File: config.mk
export PLATFORM = ihp-sg13g2
export DESIGN_NAME = hsi_mse_argmin
export DESIGN_NICKNAME = d
export VERILOG_FILES = /design/src/rtl/hsi_mse_argmin.sv
export SDC_FILE = /design/constraint.sdc
export NUM_CORES = 1
export LEC_CHECK = 0
export ABC_CLOCK_PERIOD_IN_PS = 1390
export BUFFER_PORTS_ARGS = -buffer_cell sg13g2_buf_2
export CAP_MARGIN = 20
export CORE_MARGIN = 20
export CORE_UTILIZATION = 40
export CTS_CLUSTER_DIAMETER = 150
export DETAILED_ROUTE_END_ITERATION = 10
export PLACE_DENSITY = 0.66
export SLEW_MARGIN = 20
export SYNTH_ARGS = -nofsm -noshare
export SYNTH_HDL_FRONTEND = slang
export SYNTH_SLANG_ARGS = --single-unit
File: constraint.sdc
create_clock -name clk -period 1.39 [get_ports clk]
set_input_delay 0.2085 -clock clk [delete_from_list [all_inputs] [get_ports clk]]
set_output_delay 0.2085 -clock clk [all_outputs]
set_load 0.02 [all_outputs]
File: src/rtl/hsi_mse_argmin.sv
// Argmin tracker for one pixel's library search: keeps the smallest MSE and its library
// reference, then offers the winner to the classifier over a valid/ready handshake.
module hsi_mse_argmin #(
    parameter int WORD_WIDTH       = 32,
    parameter int HSI_LIBRARY_SIZE = 16,
    parameter int REF_W            = $clog2(HSI_LIBRARY_SIZE)
) (
    input  logic                  clk,
    input  logic                  rst,
    input  logic                  search_start,
    input  logic [WORD_WIDTH-1:0] mse_value,
    input  logic [REF_W-1:0]      mse_ref,
    input  logic                  mse_valid,
    input  logic                  result_ready,
    output logic                  result_valid,
    output logic [WORD_WIDTH-1:0] min_mse_value,
    output logic [REF_W-1:0]      min_mse_ref,
    output logic [REF_W:0]        sample_count,
    output logic                  busy,
    output logic                  overrun
);

    localparam logic [1:0] ST_IDLE    = 2'd0;
    localparam logic [1:0] ST_COLLECT = 2'd1;
    localparam logic [1:0] ST_DONE    = 2'd2;

    localparam logic [REF_W:0] LIB_SIZE = (REF_W+1)'(HSI_LIBRARY_SIZE);
    localparam logic [REF_W:0] ONE      = {{REF_W{1'b0}}, 1'b1};
    localparam logic [REF_W:0] ZERO_CNT = {(REF_W+1){1'b0}};

    logic [1:0]            state_r, state_s;
    logic [WORD_WIDTH-1:0] min_value_r, min_value_s;
    logic [REF_W-1:0]      min_ref_r, min_ref_s;
    logic [REF_W:0]        count_r, count_s;
    logic [REF_W:0]        count_inc_s;
    logic                  overrun_r, overrun_s;
    logic                  result_valid_r, busy_r;
    logic                  take_s;

    // Next-state and tracker update; a start in any state clears the tracker.
    always_comb begin
        state_s     = state_r;
        min_value_s = min_value_r;
        min_ref_s   = min_ref_r;
        count_s     = count_r;
        overrun_s   = overrun_r;
        count_inc_s = count_r + ONE;
        // First sample of a search loads unconditionally; later ones only on a strict improvement.
        take_s      = (count_r == ZERO_CNT) || (mse_value < min_value_r);

        if (search_start) begin
            state_s     = ST_COLLECT;
            min_value_s = {WORD_WIDTH{1'b0}};
            min_ref_s   = {REF_W{1'b0}};
            count_s     = ZERO_CNT;
            overrun_s   = 1'b0;
        end else begin
            case (state_r)
                ST_IDLE: begin
                    if (mse_valid) begin
                        overrun_s = 1'b1;
                    end else begin
                        overrun_s = overrun_r;
                    end
                end
                ST_COLLECT: begin
                    if (mse_valid) begin
                        count_s = count_inc_s;
                        if (take_s) begin
                            min_value_s = mse_value;
                            min_ref_s   = mse_ref;
                        end else begin
                            min_value_s = min_value_r;
                        end
                        if (count_inc_s == LIB_SIZE) begin
                            state_s = ST_DONE;
                        end else begin
                            state_s = ST_COLLECT;
                        end
                    end else begin
                        state_s = ST_COLLECT;
                    end
                end
                ST_DONE: begin
                    if (mse_valid) begin
                        overrun_s = 1'b1;
                    end else begin
                        overrun_s = overrun_r;
                    end
                    if (result_ready) begin
                        state_s = ST_IDLE;
                    end else begin
                        state_s = ST_DONE;
                    end
                end
                default: begin
                    state_s = ST_IDLE;
                end
            endcase
        end
    end

    // State and output registers; status flags are registered from the next state.
    always_ff @(posedge clk) begin
        if (rst) begin
            state_r        <= ST_IDLE;
            min_value_r    <= {WORD_WIDTH{1'b0}};
            min_ref_r      <= {REF_W{1'b0}};
            count_r        <= ZERO_CNT;
            overrun_r      <= 1'b0;
            result_valid_r <= 1'b0;
            busy_r         <= 1'b0;
        end else begin
            state_r        <= state_s;
            min_value_r    <= min_value_s;
            min_ref_r      <= min_ref_s;
            count_r        <= count_s;
            overrun_r      <= overrun_s;
            result_valid_r <= (state_s == ST_DONE);
            busy_r         <= (state_s == ST_COLLECT);
        end
    end

    assign result_valid  = result_valid_r;
    assign min_mse_value = min_value_r;
    assign min_mse_ref   = min_ref_r;
    assign sample_count  = count_r;
    assign busy          = busy_r;
    assign overrun       = overrun_r;

endmodule
---- After elaboration in Yosys (flattened, before gate mapping) ----
Index checks and enable logic that the tools add are counted.
operators by class
  $add $sub $neg .......................... 1
  magnitude comparators ................... 1
  eq/ne operators ......................... 5
  muxes and demuxes ....................... 5
  reduce and logical (&&, ||, !) cells .... 8
operators by type and width
  operator                                       number
  < comparator 32 bit                            1
  2-to-1 mux 2 bit                               4
  one-hot mux 2 bit (3 select lines)             1
  adder 5 x 1 -> 5 bit, second input constant    1
  == test 5 bit, second input constant           1
  logical NOT 5 bit                              1
  == test 2 x 1 -> 1 bit, second input constant  2
  == test 2 bit, second input constant           2
  AND reduction 2 bit                            2
  OR reduction 2 bit                             2
  AND reduction 3 bit                            1
  logical NOT 2 bit                              1
  logical OR 1 bit                               1
word-level totals
  register bits after elaboration ......... 46
  bits of input ports ..................... 41
  output and inout bits ................... 44
  logic and storage cells ................. 27

---- Longest topological paths before layout ----
Gate-level depths: netlist of the first run.
  depth after elaboration ................. 7
  mapped depth ............................ 10
  mapped depth without buffers ............ 8

---- Worst setup path before layout of the first run ----
Ideal clock, no wire load.
  path kind ............................... register to register
  start point ............................. reg min_value_r[28], in the netlist min_mse_value[28]
  end point ............................... reg min_value_r[14], in the netlist min_mse_value[14]
  library setup time ...................... 0.122 ns
  arrival time ............................ 1.303 ns
  required time ........................... 1.268 ns
  path slack .............................. -0.035 ns
  cell stages (with the launch flop) ...... 10
  buffers on the path ..................... 2
  period minus slack after synthesis ...... 1.425 ns
  cells stage by stage .................... dfrbpq_1 -> xor2_1 -> nor3_2 -> and4_1 -> and4_1 -> nand3_1 -> o21ai_1 -> buf_8 -> buf_16 -> mux2_1
between the ends
  longest elaborated chain between the ends .. 3
RTL lines
  element                        RTL line  RTL
  start, declared                32        logic [WORD_WIDTH-1:0] min_value_r, min_value_s;
  start signal, assigned         107       min_value_r <= {WORD_WIDTH{1'b0}};
  start signal, assigned         115       min_value_r <= min_value_s;
  < comparator 32 bit            49        take_s = (count_r == ZERO_CNT) || (mse_value < min_value_r);
  logical OR 1 bit               49
  AND reduction 3 bit (no line)  n/a
No other way between the ends.
A chain may end at the register's enable or synchronous reset.

---- Worst setup path in the final report of the first run ----
  start point ............................. reg min_value_r[28], in the netlist min_mse_value[28]
  end point ............................... reg min_value_r[4], in the netlist min_mse_value[4]
The elaborated chain is that of the path after synthesis.

==> Implementation_results.wiki, run 1 <==
{| class="wikitable"
! Metric !! Value
|-
| Clock-pin slew of the registers on the worst-case setup and hold paths || 0.05 ns
|-
| Maximum level of the CTS H-tree || 3
|-
| Endpoints failing hold || 0
|-
| Cell count after synthesis || roughly 320
|-
| Arrival time reported for the critical path endpoint || between 1.5 and 2 ns
|-
| Detailed-route wire length per cell || slightly below 20 um
|-
| Number of distinct library cell variants in the gate-level netlist after synthesis || 28
|-
| Number of nets with antenna violations after routing || 0
|-
| Max-slew violations || 0
|-
| Data required time of the critical path || 1.51 ns
|-
| Number of setup violations in the final report || 36
|-
| Synth warn || 1
|-
| Hold Crit Class || primary input to flop
|-
| Pre-antenna DRT Iters || 4
|-
| Clock tree from TritonCTS || done
|-
| Total number of placement rows || 29
|-
| Layout Area Growth over Synthesis || 37.5%
|-
| Total length of routed Metal4 wires || 220 um
|-
| Number of max-fanout violations in the final report || 0
|-
| Via count of the first global-routing pass || 2853
|-
| Maximum number of pins on one net before global-route repair || 9
|-
| Pin slew with the least headroom to its limit || 0.173 ns
|-
| Effective utilization at floorplan || 41.5%
|-
| Maximum clock frequency || 0.687 GHz
|-
| Final period utilization || 105%
|-
| Finished Cell Area || slightly above 7000 um2
|-
| Number of primary I/O pins || 85
|-
| Synthesized cell area || approximately 5100 um2
|-
| Worst VDD drop || 0.00416 V
|-
| HPWL after detailed placement || 8960 um
|-
| Total overflow reported by the global router || 0
|-
| Period minus WS final || 1.46 ns
|-
| Number of tap cells added at floorplan || 0
|-
| Most common cell after layout, fill and taps aside || sg13g2_buf_1
|-
| TritonCTS buffer count || 9
|-
| Wire length the detailed router placed on Metal2 || 5960 um
|-
| Type of the worst setup path || flop to flop
|-
| Number of clock sinks || 44
|-
| Area enclosed by the die boundary || approximately 23000 um2
|-
| Antenna violations before repair || 0
|-
| Antenna diode count || 0
|-
| Maximum number of buffers from clock root to sink || 2
|-
| Worst Slack Setup Final || -0.0654 ns
|-
| Number of hold-repair buffers added at the cts stage || 0
|-
| CP Max Fanout || 7
|-
| Insertion delay of the later-clocked pin in the worst-skew pair || 0.23 ns
|-
| Global-route wire length before repair || 17200 um
|-
| # port buffers || 84
|-
| Setup crit end kind || flop
|-
| Number of remaining DRC errors || 0
|-
| Outcome || complete, but fails checks
|-
| Cell leakage power || 0.357 uW
|-
| Tot Pwr || 2640 uW
|-
| Uppermost layer routed || Metal4
|-
| CORE AREA || between 10000 and 15000 um2
|-
| Commonest non-fill, non-tap cells in the layout || sg13g2_buf_1 (101), sg13g2_buf_2 (86), sg13g2_and2_1 (58), sg13g2_tiehi (44), sg13g2_dfrbpq_1 (39)
|-
| Die Span Y || ~150 um
|-
| Violated checks || setup timing
|-
| Routability Congestion || 0.515
|-
| Power density cells || 374 nW/um2
|-
| Final Routed Wirelength || roughly 11000 um
|-
| Post-layout nets || 591
|-
| Placed cell area || 6810 um2
|-
| Type of element launching the critical path || flop
|-
| Die Span X || ~150 um
|-
| Mean cell area of the mapped netlist || 16.1 um2
|-
| Setup skew after layout || 0.00662 ns
|-
| Remaining max-slew budget at the tightest pin || 93.1%
|-
| DR iter-0 viols || 80
|-
| Total via count in the routed design || 2678
|-
| Flop and latch count out of synthesis || 44
|-
| Root buffer selected by CTS || sg13g2_buf_4
|-
| Register area share after synthesis || roughly 42%
|-
| Share of post-route cells with drive strength above 1 || 20.7%
|-
| Worst slack, placed || -0.242 ns
|-
| Amount of wire on Metal3 after detailed routing || 4480 um
|-
| Max-cap violation count || 0
|-
| Overall global routing resource usage || 6.35%
|-
| Ratio of routed vias to standard cells || 4.83
|-
| Setup repair after global routing missed its margin || true
|}
## worst paths after layout
| check | start | endpoint | slack (ns) | cells past startpoint |
|---|---|---|---|---|
| setup reg to reg | min_mse_value[28] | min_mse_value[4] | -0.07 | 9 |
| hold reg to reg | overrun | overrun | 0.30 | 2 |
| hold / removal | rst | busy | 0.1 | 2 |
| setup / recovery | min_mse_value[28] | min_mse_value[4] | -0.07 | 9 |
## repair_timing
action | 4_1_cts | 5_1_grt
gates resized for setup | 7 | 3
setup endpoints to repair | 36 | 36
pin swaps | 10 | 7
setup buffers | 1 | 1
hold endpoints to repair | 0 | 0
## state kept, by name (all words and copies together), names as in the netlist
register and flops:
busy 1, min_mse_ref 4, min_mse_value 32, overrun 1, sample_count 5, state_r 1
## kinds of logic (layout without fill, tap and decap cells)
logic type	after synthesis	count (layout)	synth area share [%]
compound gates	35	35	7.04
mux	36	36	13.0
xor+xnor	16	16	4.53
flops	44	44	42.1
simple gates	153	153	26.8
buf+inv	33	227	6.51
other cells	1	44	0.142
## where the power goes
group	internal (uW)	total (uW)	switching (uW)
clock network	271	572	300
registers	1740	1740	9.08
logic	168	319	151
total	2180	2640	460
## Yosys cell counts
cell type        instances  area share [%]
sg13g2_a21oi_1          10             1.8
sg13g2_nand2b_1         23             4.1
sg13g2_a21o_1            1            0.25
sg13g2_inv_1            20             2.1
sg13g2_nor4_1            3            0.64
sg13g2_and4_1            3            0.85
sg13g2_nand3b_1          2            0.50
sg13g2_dfrbpq_1         44              42
sg13g2_nand2_1           5            0.71
sg13g2_or2_1             2            0.35
sg13g2_and2_1           58              10
sg13g2_nor3_2            1            0.32
sg13g2_mux2_1           30              11
sg13g2_mux2_2            6             2.3
sg13g2_o21ai_1          14             2.5
sg13g2_nor3_1            2            0.35
sg13g2_buf_16            3             2.7
sg13g2_a22oi_1           4            0.85
sg13g2_nor2b_1          14             2.5
sg13g2_a221oi_1          6             1.7
sg13g2_nor2_1           29             4.1
sg13g2_nand4_1           5             1.1
sg13g2_buf_1             9             1.3
sg13g2_xor2_1            7             2.0
sg13g2_tiehi             1            0.14
sg13g2_buf_8             1            0.46
sg13g2_nand3_1           6             1.1
sg13g2_xnor2_1           9             2.5
## stage by stage
stage                     hold WS, ns  std cells  setup TNS, ns  utilization [%]
after global placement          0.279        537          -5.39             55.1
after CTS                      0.0870        554          -2.78             56.9
after floorplan                 0.261        361              0                -
after global routing           0.0651        555          -6.44             57.0
final                          0.0989        555          -1.60             57.0
after detailed placement        0.289        537          -7.33             55.1
## layer usage
layer | global-route usage [%] | up-vias
Metal4 | 0.0195 | 0
Metal5 | 0 | -
Metal1 | - | 1516
Metal3 | 9.76 | 32
Metal2 | 16.4 | 1130
## area by class of cell
type	instances	area [um2]
Fill cell	754	5320
Sequential cell	44	2160
Clock inverter	4	21.8
Inverter	20	109
Timing Repair Buffer	191	1650
Clock buffer	12	152
Tie cell	44	319
Multi-Input combinational cell	240	2630
## critical path, stage by stage, from the launching register on
cell	delay (ns)
sg13g2_dfrbpq_2	0.19
sg13g2_xor2_1	0.11
sg13g2_nor3_2	0.08
sg13g2_and4_1	0.15
sg13g2_and4_1	0.16
sg13g2_nand3_1	0.08
sg13g2_o21ai_1	0.14
sg13g2_buf_4	0.16
sg13g2_buf_8	0.09
sg13g2_mux2_2	0.17
(Power assumes the default switching activity.)
==> run 2, diff against run 1 <==
--- a/config.mk
+++ b/config.mk
@@ -12,6 +12,7 @@
 export CORE_UTILIZATION = 40
 export CTS_CLUSTER_DIAMETER = 150
 export DETAILED_ROUTE_END_ITERATION = 10
+export HOLD_SLACK_MARGIN = 0.1
 export PLACE_DENSITY = 0.66
 export SLEW_MARGIN = 20
 export SYNTH_ARGS = -nofsm -noshare
==> run 2 against run 1 <==
Effect of this change:
- the flow still finishes with violations (setup timing)
- count of clock-buffer cells in the layout did not move
- sequential power about the same
- sequential share of layout area fell by 0.071 points
- combinational power barely moved
- flip-flop and latch count is the same
- worst hold slack gained 0.052 ns
- clock power barely moved
- non-clock buffer count increased by 1
- largest power group unchanged
==> Implementation_results.wiki, run 2 (synthesis results as in run 1) <==
{| class="wikitable"
! Metric !! Value
|-
| Outcome || complete, but fails checks
|-
| Violated checks || setup timing
|-
| DR iter-0 viols || 83
|-
| # placed instances || 537
|-
| Overall global routing resource usage || 6.35%
|-
| Total number of placement rows || 29
|-
| Worst Slack Setup Final || -0.0656 ns
|-
| Hold path start || search_start
|-
| Antenna diode count || 0
|-
| Insertion delay of the later-clocked pin in the worst-skew pair || 0.23 ns
|-
| Area enclosed by the die boundary || between 20000 and 25000 um2
|-
| Data required time of the critical path || about 1.5 ns
|-
| Post-Layout Cell Count || 556
|-
| # port buffers || 84
|-
| Number of remaining DRC errors || 0
|-
| Crit-path max cell delay || 0.19 ns
|-
| Number of nets with antenna violations after routing || 0
|-
| Max-cap violation count || 0
|-
| CORE AREA || ~12000 um2
|-
| WHS Path Cells || 3
|-
| Final Routed Wirelength || 10700 um
|-
| HPWL after detailed placement || 8960 um
|-
| Effective utilization at floorplan || 41.5%
|-
| Setup crit end kind || flop
|-
| Number of max-fanout violations in the final report || 0
|-
| Routability Congestion || 0.515
|-
| TritonCTS buffer count || 9
|-
| Die Span X || 153 um
|-
| Placed cell area || 6810 um2
|-
| Root buffer selected by CTS || sg13g2_buf_4
|-
| Type of the worst setup path || flop to flop
|-
| Total overflow reported by the global router || 0
|-
| Number of setup violations in the final report || 36
|-
| Worst VDD drop || roughly 0.0042 V
|-
| Cell family with most CP delay || simple AND/OR/NAND/NOR gates
|-
| Setup slack, reg-to-reg || -0.07 ns
|-
| Startpoint of the lowest-slack register-to-register path || min_mse_value[28]
|-
| Setup repair after global routing missed its margin || true
|-
| Power density cells || 373 nW/um2
|-
| Antenna violations before repair || 0
|-
| Total via count in the routed design || 2677
|-
| Finished Cell Area || 7070 um2
|-
| Period minus WS final || between 1 and 1.5 ns
|-
| Maximum number of pins on one net before global-route repair || 9
|-
| Worst reg2reg path endpoint || min_mse_value[4]
|-
| Most common cell after layout, fill and taps aside || sg13g2_buf_1
|-
| Setup skew after layout || 0.00657 ns
|-
| Number of buffer and inverter stages on the critical path || 2
|-
| CP Max Fanout || 7
|-
| Number of tap cells added at floorplan || 0
|-
| Maximum clock frequency || around 0.69 GHz
|-
| Cell at the slowest stage of the critical path || sg13g2_dfrbpq_2
|-
| Share of post-route cells with drive strength above 1 || 20.7%
|-
| Layout Area Growth over Synthesis || 37.8%
|-
| Commonest non-fill, non-tap cells in the layout || sg13g2_buf_1 (101), sg13g2_buf_2 (86), sg13g2_and2_1 (58), sg13g2_tiehi (44), sg13g2_dfrbpq_1 (39)
|-
| Die Span Y || 153 um
|-
| Flip-flop count of the largest register after layout || 32
|-
| Ratio of routed vias to standard cells || 4.81
|-
| Remaining max-slew budget at the tightest pin || roughly 93%
|-
| Worst slack, placed || -0.242 ns
|-
| Clock-pin slew of the registers on the worst-case setup and hold paths || about 0.05 ns
|-
| Number of cells on the worst reg-to-reg path || 9
|-
| Type of element launching the critical path || flop
|-
| Maximum level of the CTS H-tree || 3
|-
| Max-slew violations || 0
|-
| Maximum number of buffers from clock root to sink || 2
|-
| Utilization after layout || between 50% and 60%
|-
| Tot Pwr || 2640 uW
|-
| Detailed-route wire length per cell || between 15 and 20 um
|-
| Pin slew with the least headroom to its limit || 0.173 ns
|-
| Worst hold path endpoint || busy
|-
| Cell repeated most along the worst path || sg13g2_and4_1
|-
| Global-route wire length before repair || 17200 um
|-
| Via count of the first global-routing pass || 2856
|-
| Pre-antenna DRT Iters || 4
|-
| Cell leakage power || roughly 0.36 uW
|-
| Number of primary I/O pins || 85
|-
| Final period utilization || 105%
|-
| Hold Crit Class || primary input to flop
|-
| Number of clock sinks || between 40 and 50
|-
| Arrival time reported for the critical path endpoint || 1.57 ns
|-
| Post-layout nets || 592
|-
| Endpoints failing hold || 0
|-
| Clock tree from TritonCTS || done
|-
| Ordered cell list for the critical path || xor2_1, nor3_2, and4_1, and4_1, nand3_1, o21ai_1, buf_4, buf_8, mux2_2
|}
## run 2: timing repair
| item | CTS | global route |
|---|---|---|
| setup buffers | 1 | 1 |
| setup endpoints to repair | 36 | 36 |
| pin swaps | 10 | 7 |
| hold buffers | 1 | 0 |
| gates resized for setup | 7 | 3 |
| hold endpoints to repair | 1 | 0 |
## run 2: final cells by class
cell class	count	area [um2]
tie cells	44	319
multi-input cells	240	2630
repair buffers	192	1660
flip-flops and latches	44	2160
fillers	752	5300
clock inverters	4	21.8
inverters	20	109
clock buffers	12	152
## run 2: worst min-delay path: cells and delay by family
kind / cells / cell delay (ns)
AOI/OAI and AO/OA: 1 / 0.05
buffers and inverters: 2 / 0.10
## run 2: through the flow
step                      setup TNS [ns]  hold WS [ns]
after global routing               -6.44         0.121
final                              -1.60         0.151
after global placement             -5.39         0.279
after detailed placement           -7.33         0.289
after floorplan                        0         0.261
after CTS                          -2.78         0.141
## run 2: worst max path at each step
| stage | from | to | cells after the start |
|---|---|---|---|
| detailed placement | mse_value[28] | min_mse_value[0] | 10 |
| global placement | mse_value[28] | min_mse_value[0] | 10 |
| CTS | min_mse_value[17] | min_mse_ref[1] | 10 |
| global route | min_mse_value[17] | min_mse_value[22] | 10 |
| finish | min_mse_value[28] | min_mse_value[4] | 9 |
| floorplan | min_mse_value[28] | min_mse_value[14] | 9 |
## run 2: layer usage
| metal | routed length, um | vias up | share of wire, % | track usage (%) |
|---|---|---|---|---|
| Metal2 | 5940 | 1128 | 56 | 16.4 |
| Metal4 | 224 | 0 | 2.1 | 0.0195 |
| Metal5 | 0 | - | 0 | 0 |
| Metal3 | 4490 | 32 | 42 | 9.76 |
| Metal1 | - | 1517 | - | - |
## run 2: report_power, final
group | total, uW | internal [uW] | switching (uW)
Sequential | 1740 | 1740 | 9.08
Combinational | 320 | 170 | 151
Clock | 572 | 271 | 300
